$ cat src/rtl/data_mem_interface.sv
`default_nettype none
// ============================================================================
// Module   : data_mem_interface
// Purpose  : CPU-to-data-memory bridge; latches one load/store, runs the memory
//            handshake and returns size-masked, zero-extended load data.
//            Optional address range/alignment check: DMI_RANGE_CHECK_EN
// Revision : 1.0 - initial release
// ============================================================================
module data_mem_interface (
    input  logic        clk,
    input  logic        rst,
    input  logic [63:0] address_from_cpu,
    input  logic        read_bit_from_cpu,
    input  logic        write_bit_from_cpu,
    input  logic [1:0]  size_select_from_cpu,
    input  logic [63:0] write_data_from_cpu,
    input  logic [63:0] DMBottom,
    input  logic [63:0] DMTop,
    input  logic [63:0] read_data_from_mem,
    input  logic        read_ready_from_mem,
    input  logic        write_ready_from_mem,
    input  logic        write_finished_from_mem,
    output logic [63:0] address_to_mem,
    output logic [1:0]  size_select_to_mem,
    output logic [63:0] write_data_to_mem,
    output logic        read_request_to_mem,
    output logic        write_request_to_mem,
    output logic [63:0] read_data_to_cpu
);

    localparam logic [1:0] c_SZ_WORD  = 2'b00;
    localparam logic [1:0] c_SZ_HALF  = 2'b01;
    localparam logic [1:0] c_SZ_BYTE  = 2'b10;
    localparam logic [1:0] c_SZ_DWORD = 2'b11;

    typedef enum logic [1:0] {
        IDLE    = 2'd0,
        WR_WAIT = 2'd1,
        WR_BUSY = 2'd2,
        RD_BUSY = 2'd3
    } state_t;

    function automatic logic [63:0] size_mask(input logic [1:0] sz);
        case (sz)
            c_SZ_BYTE:  size_mask = 64'h0000_0000_0000_00FF;
            c_SZ_HALF:  size_mask = 64'h0000_0000_0000_FFFF;
            c_SZ_WORD:  size_mask = 64'h0000_0000_FFFF_FFFF;
            c_SZ_DWORD: size_mask = 64'hFFFF_FFFF_FFFF_FFFF;
            default:    size_mask = 64'hFFFF_FFFF_FFFF_FFFF;
        endcase
    endfunction

    state_t      r_state;
    logic [63:0] r_addr;
    logic [1:0]  r_size;
    logic [63:0] r_wdata;
    logic        r_rd_req;
    logic        r_wr_req;
    logic [63:0] r_rdata;

    state_t      w_state_next;
    logic [63:0] w_addr_next;
    logic [1:0]  w_size_next;
    logic [63:0] w_wdata_next;
    logic        w_rd_req_next;
    logic        w_wr_req_next;
    logic [63:0] w_rdata_next;
    logic        w_access_ok;

`ifdef DMI_RANGE_CHECK_EN
    function automatic logic [3:0] size_bytes(input logic [1:0] sz);
        case (sz)
            c_SZ_BYTE:  size_bytes = 4'd1;
            c_SZ_HALF:  size_bytes = 4'd2;
            c_SZ_WORD:  size_bytes = 4'd4;
            default:    size_bytes = 4'd8;
        endcase
    endfunction

    logic [3:0]  w_nbytes;
    logic [2:0]  w_align_mask;
    logic [64:0] w_last_byte;

    assign w_nbytes     = size_bytes(size_select_from_cpu);
    assign w_align_mask = w_nbytes[2:0] - 3'd1;
    // 65-bit sum so an access wrapping past 2^64 is seen as out of range
    assign w_last_byte  = {1'b0, address_from_cpu} + {61'd0, w_nbytes} - 65'd1;
    assign w_access_ok  = (address_from_cpu >= DMBottom)
                        && (w_last_byte <= {1'b0, DMTop})
                        && ((address_from_cpu[2:0] & w_align_mask) == 3'd0);
`else
    logic w_unused_ok;

    assign w_unused_ok = ^{DMBottom, DMTop};
    assign w_access_ok = 1'b1;
`endif

    always_comb begin
        w_state_next  = r_state;
        w_addr_next   = r_addr;
        w_size_next   = r_size;
        w_wdata_next  = r_wdata;
        w_rd_req_next = r_rd_req;
        w_wr_req_next = r_wr_req;
        w_rdata_next  = r_rdata;

        case (r_state)
            IDLE: begin
                if (write_bit_from_cpu || read_bit_from_cpu) begin
                    if (w_access_ok) begin
                        w_addr_next  = address_from_cpu;
                        w_size_next  = size_select_from_cpu;
                        w_wdata_next = write_data_from_cpu & size_mask(size_select_from_cpu);
                        if (write_bit_from_cpu) begin
                            w_state_next = WR_WAIT;
                        end else begin
                            w_state_next  = RD_BUSY;
                            w_rd_req_next = 1'b1;
                        end
                    end else if (!write_bit_from_cpu) begin
                        // rejected load reports zero; rejected store is silently dropped
                        w_rdata_next = 64'd0;
                    end
                end
            end
            WR_WAIT: begin
                if (write_ready_from_mem) begin
                    w_state_next  = WR_BUSY;
                    w_wr_req_next = 1'b1;
                end
            end
            WR_BUSY: begin
                if (write_finished_from_mem) begin
                    w_state_next  = IDLE;
                    w_wr_req_next = 1'b0;
                end
            end
            RD_BUSY: begin
                if (read_ready_from_mem) begin
                    w_state_next  = IDLE;
                    w_rd_req_next = 1'b0;
                    w_rdata_next  = read_data_from_mem & size_mask(r_size);
                end
            end
            default: w_state_next = IDLE;
        endcase
    end

    always_ff @(posedge clk) begin
        if (rst) begin
            r_state  <= IDLE;
            r_addr   <= 64'd0;
            r_size   <= 2'd0;
            r_wdata  <= 64'd0;
            r_rd_req <= 1'b0;
            r_wr_req <= 1'b0;
            r_rdata  <= 64'd0;
        end else begin
            r_state  <= w_state_next;
            r_addr   <= w_addr_next;
            r_size   <= w_size_next;
            r_wdata  <= w_wdata_next;
            r_rd_req <= w_rd_req_next;
            r_wr_req <= w_wr_req_next;
            r_rdata  <= w_rdata_next;
        end
    end

    assign address_to_mem       = r_addr;
    assign size_select_to_mem   = r_size;
    assign write_data_to_mem    = r_wdata;
    assign read_request_to_mem  = r_rd_req;
    assign write_request_to_mem = r_wr_req;
    assign read_data_to_cpu     = r_rdata;

endmodule
`default_nettype wire

$ cat config.mk
export PLATFORM = ihp-sg13g2
export DESIGN_NAME = data_mem_interface
export DESIGN_NICKNAME = d
export VERILOG_FILES = /design/src/rtl/data_mem_interface.sv
export SDC_FILE = /design/constraint.sdc
export NUM_CORES = 1
export LEC_CHECK = 0
export BUFFER_PORTS_ARGS = -buffer_cell sg13g2_buf_2
export CAP_MARGIN = 20
export CORE_ASPECT_RATIO = 0.75
export CORE_MARGIN = 20
export CORE_UTILIZATION = 45
export DETAILED_ROUTE_END_ITERATION = 10
export GPL_TIMING_DRIVEN = 0
export PLACE_DENSITY = 0.89
export RECOVER_POWER = 50
export SYNTH_ARGS = -nofsm -noshare
export SYNTH_HDL_FRONTEND = slang
export SYNTH_SLANG_ARGS = --single-unit
export TNS_END_PERCENT = 30
$ cat constraint.sdc
create_clock -name clk -period 1.68 [get_ports clk]
set_input_delay 0.252 -clock clk [delete_from_list [all_inputs] [get_ports clk]]
set_output_delay 0.252 -clock clk [all_outputs]
set_load 0.01 [all_outputs]
==> impl_metrics.tcl, run 1 <==
set metrics [dict create \
    status "finished, violations left" \
    violations "fanout limit" \
    place_ws_ps -59.5 \
    fanout_violations 1 \
    io-pin-count 525 \
    clockBufferDepth 3 \
    layout_common_cells "buf_1 (348), buf_2 (243), dfrbpq_1 (198), tiehi (198), a21oi_1 (144)" \
    crit_arrival_ps 1770 \
    max_freq_ghz 0.654 \
    grt_pass1_wl_um 77700 \
    cts_buffers 49 \
    routed_via_density 5.77 \
    period_needed_ps 1530 \
    cp_cell_sequence "buf_8 -> buf_1 -> or2_1 -> buf_1 -> buf_2 -> buf_4 -> buf_2 -> buf_1 -> o21ai_1 -> a21oi_1" \
    nNetsFinal 1988 \
    diodes 0 \
    final_area_um2 23200 \
    r2r_cells 10 \
    yosys_register_bits 198 \
    tap-cell-count 0 \
    hold_path_class "input port to flip-flop" \
    setup_ws_ps 151 \
    netlist.area_leader.share_pct 59.6 \
    cp-startpoint "r_state[0]" \
    clkLatencyLatePin_ps 370 \
    wl_metal2_um 25700 \
    cp_max_fo 8 \
    regArea_um2 9700 \
    post-route-drc-count 0 \
    via_count 9599 \
    fill_cells 1808 \
    yosysTopAreaCell "dfrbpq_1" \
    synth_area_leaders "dfrbpq_1 (60%), a21oi_1 (8.0%), o21ai_1 (7.3%)" \
    syn_area_um2 16300 \
    wl_metal4_um 2720 \
    ys_warn_count 1 \
    syn_inst 919 \
    hold_viol_final 0 \
    whs_path_depth 3 \
    die_w_um 260 \
    tightest_slew_ps 353 \
    final.setup_skew_ps 6.37 \
    vdd_drop_max_mv 22.4 \
    maxSlewViolCount 0 \
    area_growth_pct 42.6 \
    synth_seq_area_share_pct 59.6 \
    p_leak_nw 844 \
    utilization_pct 66.8 \
    path_clk_slew_ps 30 \
    hold_start "read_data_from_mem[2]" \
    avgSynthCellArea_um2 17.7 \
    rr_startpoint "r_state[0]" \
    port_buffers 395 \
    antenna_found_initial 0 \
    place_area_um2 22000 \
    rows 42 \
    end_kind "flip-flop" \
    drt_iter0_drc 575 \
    cts_sinks 198 \
    fp.dieH_um 205 \
    r2r_setup_slack_ps 150 \
    crit_slowest_cell "dfrbpq_1" \
    dp_hpwl_um 45000 \
    post_route_cells_drive_above_1_share_pct 18.1 \
    worst-setup-path-type "flip-flop to flip-flop" \
    initial_core_util_pct 46.8 \
    fin_crit_sh_pct 91.0 \
    grt-ovfl-total 0 \
    grtUsageTotal_pct 13.1 \
    cts_tree "built" \
    path_delay_family "buffers and inverters" \
    cp_num_buf_inv 7 \
    min_to "read_data_to_cpu[2]" \
    slowest_delay_ps 190 \
    firstDrtPassIters 5 \
    die_area_um2 53100 \
    cts-root-buf "buf_8" \
    crit_top_cell "buf_1" \
    core-area_um2 34700 \
    wirelength_um 54100 \
    ys_types 24 \
    cp.required_ps 1930 \
    drv_cap 0 \
    grt_max_degree 17 \
    maxSlewHeadroom_pct 85.9 \
    start_kind "flip-flop" \
    gp_congestion 0.649 \
    r2r-end "write_data_to_mem[47]" \
    finalSetupViolCount 0 \
    htreeDepth 5 \
    power_density_nw_per_um2 539 \
    final_antenna_net_count 0 \
    rsz0062_at_grt "no" \
    multi_input_area_um2 5380 \
    layout_commonest_cell "buf_1" \
    route.metal3.wl_um 25500 \
    grt_pass1_vias 9705 \
    drt-wirelength-per-cell_um 32.6 \
]
layout make-up:
cell class	instances	share of cell area [%]
multi-input cells	560	23.2
repair buffers	492	17.1
inverters	55	1.29
clock inverters	6	0.141
clock buffers	49	6.48
flip-flops and latches	198	41.8
plain buffers	105	3.78
tie cells	198	6.19
worst min-delay path, stage by stage:
cell and delay [ps]:
buf_2 60, nand2_1 30, a21oi_1 50
cell usage after synthesis:
library cell  number
dfrbpq_1         198
a21oi_1          144
o21ai_1          130
nand3_1           76
buf_1             69
nand4_1           57
nor3_1            56
a21o_1            55
inv_1             55
buf_2             32
nand2_1           23
nand2b_1           4
buf_8              3
nor2b_1            3
or2_1              3
nor2_1             2
nor3_2             2
a221oi_1           1
and2_1             1
and3_1             1
buf_4              1
nor4_2             1
tiehi              1
xnor2_1            1
layer usage:
layer   part of all wire (%)  global-route usage (%)  up-vias
Metal3                    47                    22.2      410
Metal5                  0.39                  0.0900        -
Metal1                     -                       -     4703
Metal2                    48                    30.4     4476
Metal4                   5.0                   0.683       10
metrics by stage:
step / hold WS (ps) / total power, mW / TNS (ps) / instances
2_1_floorplan: 290 / 7.50 / 0 / 1116
3_3_place_gp: 277 / 8.08 / 0 / 1511
3_5_place_dp: 280 / 8.23 / -391 / 1607
4_1_cts: 27.9 / 12.5 / 0 / 1662
5_1_grt: 22.7 / 12.8 / 0 / 1663
6_report: 53.2 / 12.5 / 0 / 1663
cells by family (layout without fill, tap and decap cells):
group | Yosys count | in the layout | share of synthesized area, %
other | 1 | 198 | 0.0446
AO/OA/AOI/OAI | 330 | 330 | 19.7
flip-flops | 198 | 198 | 59.6
XOR/XNOR | 1 | 1 | 0.0893
buffers and inverters | 160 | 707 | 7.23
AND/OR/NAND/NOR | 229 | 229 | 13.3
registers in the layout, indices dropped and copies added, names as in the netlist:
name	flops
address_to_mem	64
r_state	2
read_data_to_cpu	64
read_request_to_mem	1
size_select_to_mem	2
write_data_to_mem	64
write_request_to_mem	1
power by group:
part / switching [mW] / internal [mW] / total [mW]
registers: 0.0991 / 6.72 / 6.82
clock network: 1.49 / 2.84 / 4.33
logic: 0.867 / 0.497 / 1.36
worst max-delay path by stage:
stage                                  endpoint  slack [ps]  depth (start not counted)
after floorplan            read_data_to_cpu[22]         650                          6
after global placement       address_to_mem[32]         280                          7
after detailed placement  write_data_to_mem[62]         -60                         10
after CTS                    address_to_mem[44]          30                         10
after global routing       write_data_to_mem[1]          40                         10
final                     write_data_to_mem[47]         150                         10
what timing repair did:
action,in CTS,in global routing
resized for setup,4,12
endpoints found under the setup margin,48,58
setup buffers,0,1
hold buffers,0,0
pin swaps,1,2
No activity file was read; power rests on OpenSTA's default activity.
==> run 2, diff against run 1 <==
==> constraint.sdc (replaced) <==
create_clock -name clk -period 1.49 [get_ports clk]
set_input_delay 0.2235 -clock clk [delete_from_list [all_inputs] [get_ports clk]]
set_output_delay 0.2235 -clock clk [all_outputs]
set_load 0.01 [all_outputs]
==> run 2 against run 1 <==
  * Die area unchanged
  * Sequential power increased by 13%
  * Clock-buffer cell count unchanged
  * Total power increased by 13%
  * The run still ends with fanout limit unresolved
  * Clock power increased by 13%
  * Cell area increased by 0.53%
  * Register-to-register slack got worse by 70 ps
  * Clock skew increased by 0.82 ps
  * Non-clock buffer count increased by 4
  * Flip-flop and latch count unchanged
  * First-iteration DRC count increased by 5.0%
  * Cell count increased by 0.24%
==> impl_metrics.tcl, run 2 (synthesized netlist as in run 1, its figures left out) <==
set metrics [dict create \
    fin_crit_sh_pct 94.6 \
    end_kind "flip-flop" \
    grt_pass1_wl_um 77800 \
    seq_power_share_pct 54.3 \
    start_kind "flip-flop" \
    final_cell_count_no_fill 1667 \
    maxSlewHeadroom_pct 85.6 \
    switching_share_pct 19.6 \
    grt-ovfl-total 0 \
    layout_commonest_cell "buf_1" \
    r2r-end "write_data_to_mem[38]" \
    die_w_um 260 \
    path_delay_family "buffers and inverters" \
    combPwrFrac_pct 11.1 \
    power_mw 14.1 \
    hold_start "read_data_from_mem[2]" \
    final_antenna_net_count 0 \
    fin_hold_ws_ps 24.1 \
    internal_power_mw 11.4 \
    hold_path_class "input port to flip-flop" \
    clkLatencyLatePin_ps 380 \
    post-route-drc-count 0 \
    crit_top_cell "buf_2" \
    wl_metal2_um 26100 \
    die_area_um2 53100 \
    layout_common_cells "buf_1 (333), buf_2 (254), dfrbpq_1 (198), tiehi (198), a21oi_1 (144)" \
    crit_slowest_cell "nand4_1" \
    finalSetupViolCount 0 \
    r2r_setup_slack_ps 80 \
    tap-cell-count 0 \
    clockBufferDepth 3 \
    fanout_violations 1 \
    cp_num_buf_inv 6 \
    htreeDepth 5 \
    setup-tns-final_ps 0 \
    firstDrtPassIters 4 \
    cts_sinks 198 \
    grt_max_degree 17 \
    cp_max_fo 8 \
    core-area_um2 34700 \
    fill_cells 1798 \
    power_frac_clock_pct 34.6 \
    via_count 9593 \
    vdd_drop_max_mv 24.5 \
    rows 42 \
    gp_congestion 0.649 \
    r2r_cells 9 \
    routed_via_density 5.75 \
    whs_path_depth 3 \
    p_leak_nw 840 \
    worst-setup-path-type "flip-flop to flip-flop" \
    drv_cap 0 \
    final.setup_skew_ps 7.19 \
    violations "fanout limit" \
    port_buffers 395 \
    grtUsageTotal_pct 13.1 \
    period_needed_ps 1410 \
    place_inst 1607 \
    path_clk_slew_ps 30 \
    cp_cell_sequence "buf_8 -> buf_2 -> nor2_1 -> buf_2 -> buf_2 -> buf_1 -> buf_1 -> nand4_1 -> a21oi_1" \
    wirelength_um 54400 \
    cp-startpoint "r_state[0]" \
    route.metal3.wl_um 25700 \
    tightest_slew_ps 360 \
    status "finished, violations left" \
    place_area_um2 22000 \
    crit_cells 9 \
    max_freq_ghz 0.709 \
    wl_metal4_um 2460 \
    maxSlewViolCount 0 \
    nNetsFinal 1992 \
    antenna_found_initial 0 \
    hold_viol_final 0 \
    drt-wirelength-per-cell_um 32.6 \
    net-switching-power_mw 2.78 \
    final_area_um2 23300 \
    post_route_cells_drive_above_1_share_pct 19.0 \
    initial_core_util_pct 46.8 \
    crit_arrival_ps 1640 \
    rr_startpoint "r_state[0]" \
    area_growth_pct 43.4 \
    setup.worst_path.end "write_data_to_mem[38]" \
    rsz0062_at_grt "no" \
    cts_buffers 49 \
    fp.dieH_um 205 \
    cp.required_ps 1720 \
    cts_tree "built" \
    diodes 0 \
    power_density_nw_per_um2 607 \
    drt_iter0_drc 604 \
    dp_hpwl_um 45000 \
    cts-root-buf "buf_8" \
    grt_pass1_vias 9690 \
    slowest_delay_ps 210 \
    io-pin-count 525 \
]
## run 2: power by group through the flow
stage | Sequential [mW] | Combinational, mW | Clock (mW)
after floorplan | 7.78 | 0.670 | 0
after global placement | 7.74 | 1.38 | 0
after detailed placement | 7.75 | 1.53 | 0
after CTS | 7.69 | 1.57 | 4.89
after global routing | 7.70 | 1.71 | 5.11
final | 7.69 | 1.57 | 4.89
## run 2: routing by layer
metal,GRT usage [%],part of all wire [%]
Metal2,30.6,48
Metal3,22.2,47
Metal4,0.659,4.5
Metal5,0,0.16
## run 2: area by class of cell
cell class / instances / area (um^2) / area share, %
timing repair buffer: 497 / 4080 / 17.5
sequential: 198 / 9700 / 41.6
inverter: 55 / 299 / 1.28
tie: 198 / 1440 / 6.16
buffer: 104 / 884 / 3.79
clock inverter: 6 / 32.7 / 0.140
clock buffer: 49 / 1500 / 6.45
multi-input combinational: 560 / 5380 / 23.1
## run 2: worst min-delay path: stages
cell     delay (ps)
buf_2            60
nand2_1          30
a21oi_1          50
## run 2: worst min-delay path by stage
stage,slack (ps),endpoint
6_report,20,read_data_to_cpu[2]
5_1_grt,1,address_to_mem[7]
4_1_cts,0.08,read_data_to_cpu[2]
3_5_place_dp,280,read_request_to_mem
3_3_place_gp,280,read_request_to_mem
2_1_floorplan,290,read_request_to_mem
## run 2: repair_timing
item | CTS | global route
pin swaps | 3 | 3
cloned | 0 | 0
endpoints found under the setup margin | 132 | 142
hold endpoints to repair | 2 | 2
setup buffers | 1 | 1
hold buffers | 2 | 2
resized for setup | 20 | 12
## run 2: through the flow
stage          worst slack, ps  util [%]
2_1_floorplan              457         -
3_3_place_gp               121      61.2
3_5_place_dp              -250      63.2
4_1_cts                   1.37      67.9
5_1_grt                  0.864      67.1
6_report                  79.9      67.1
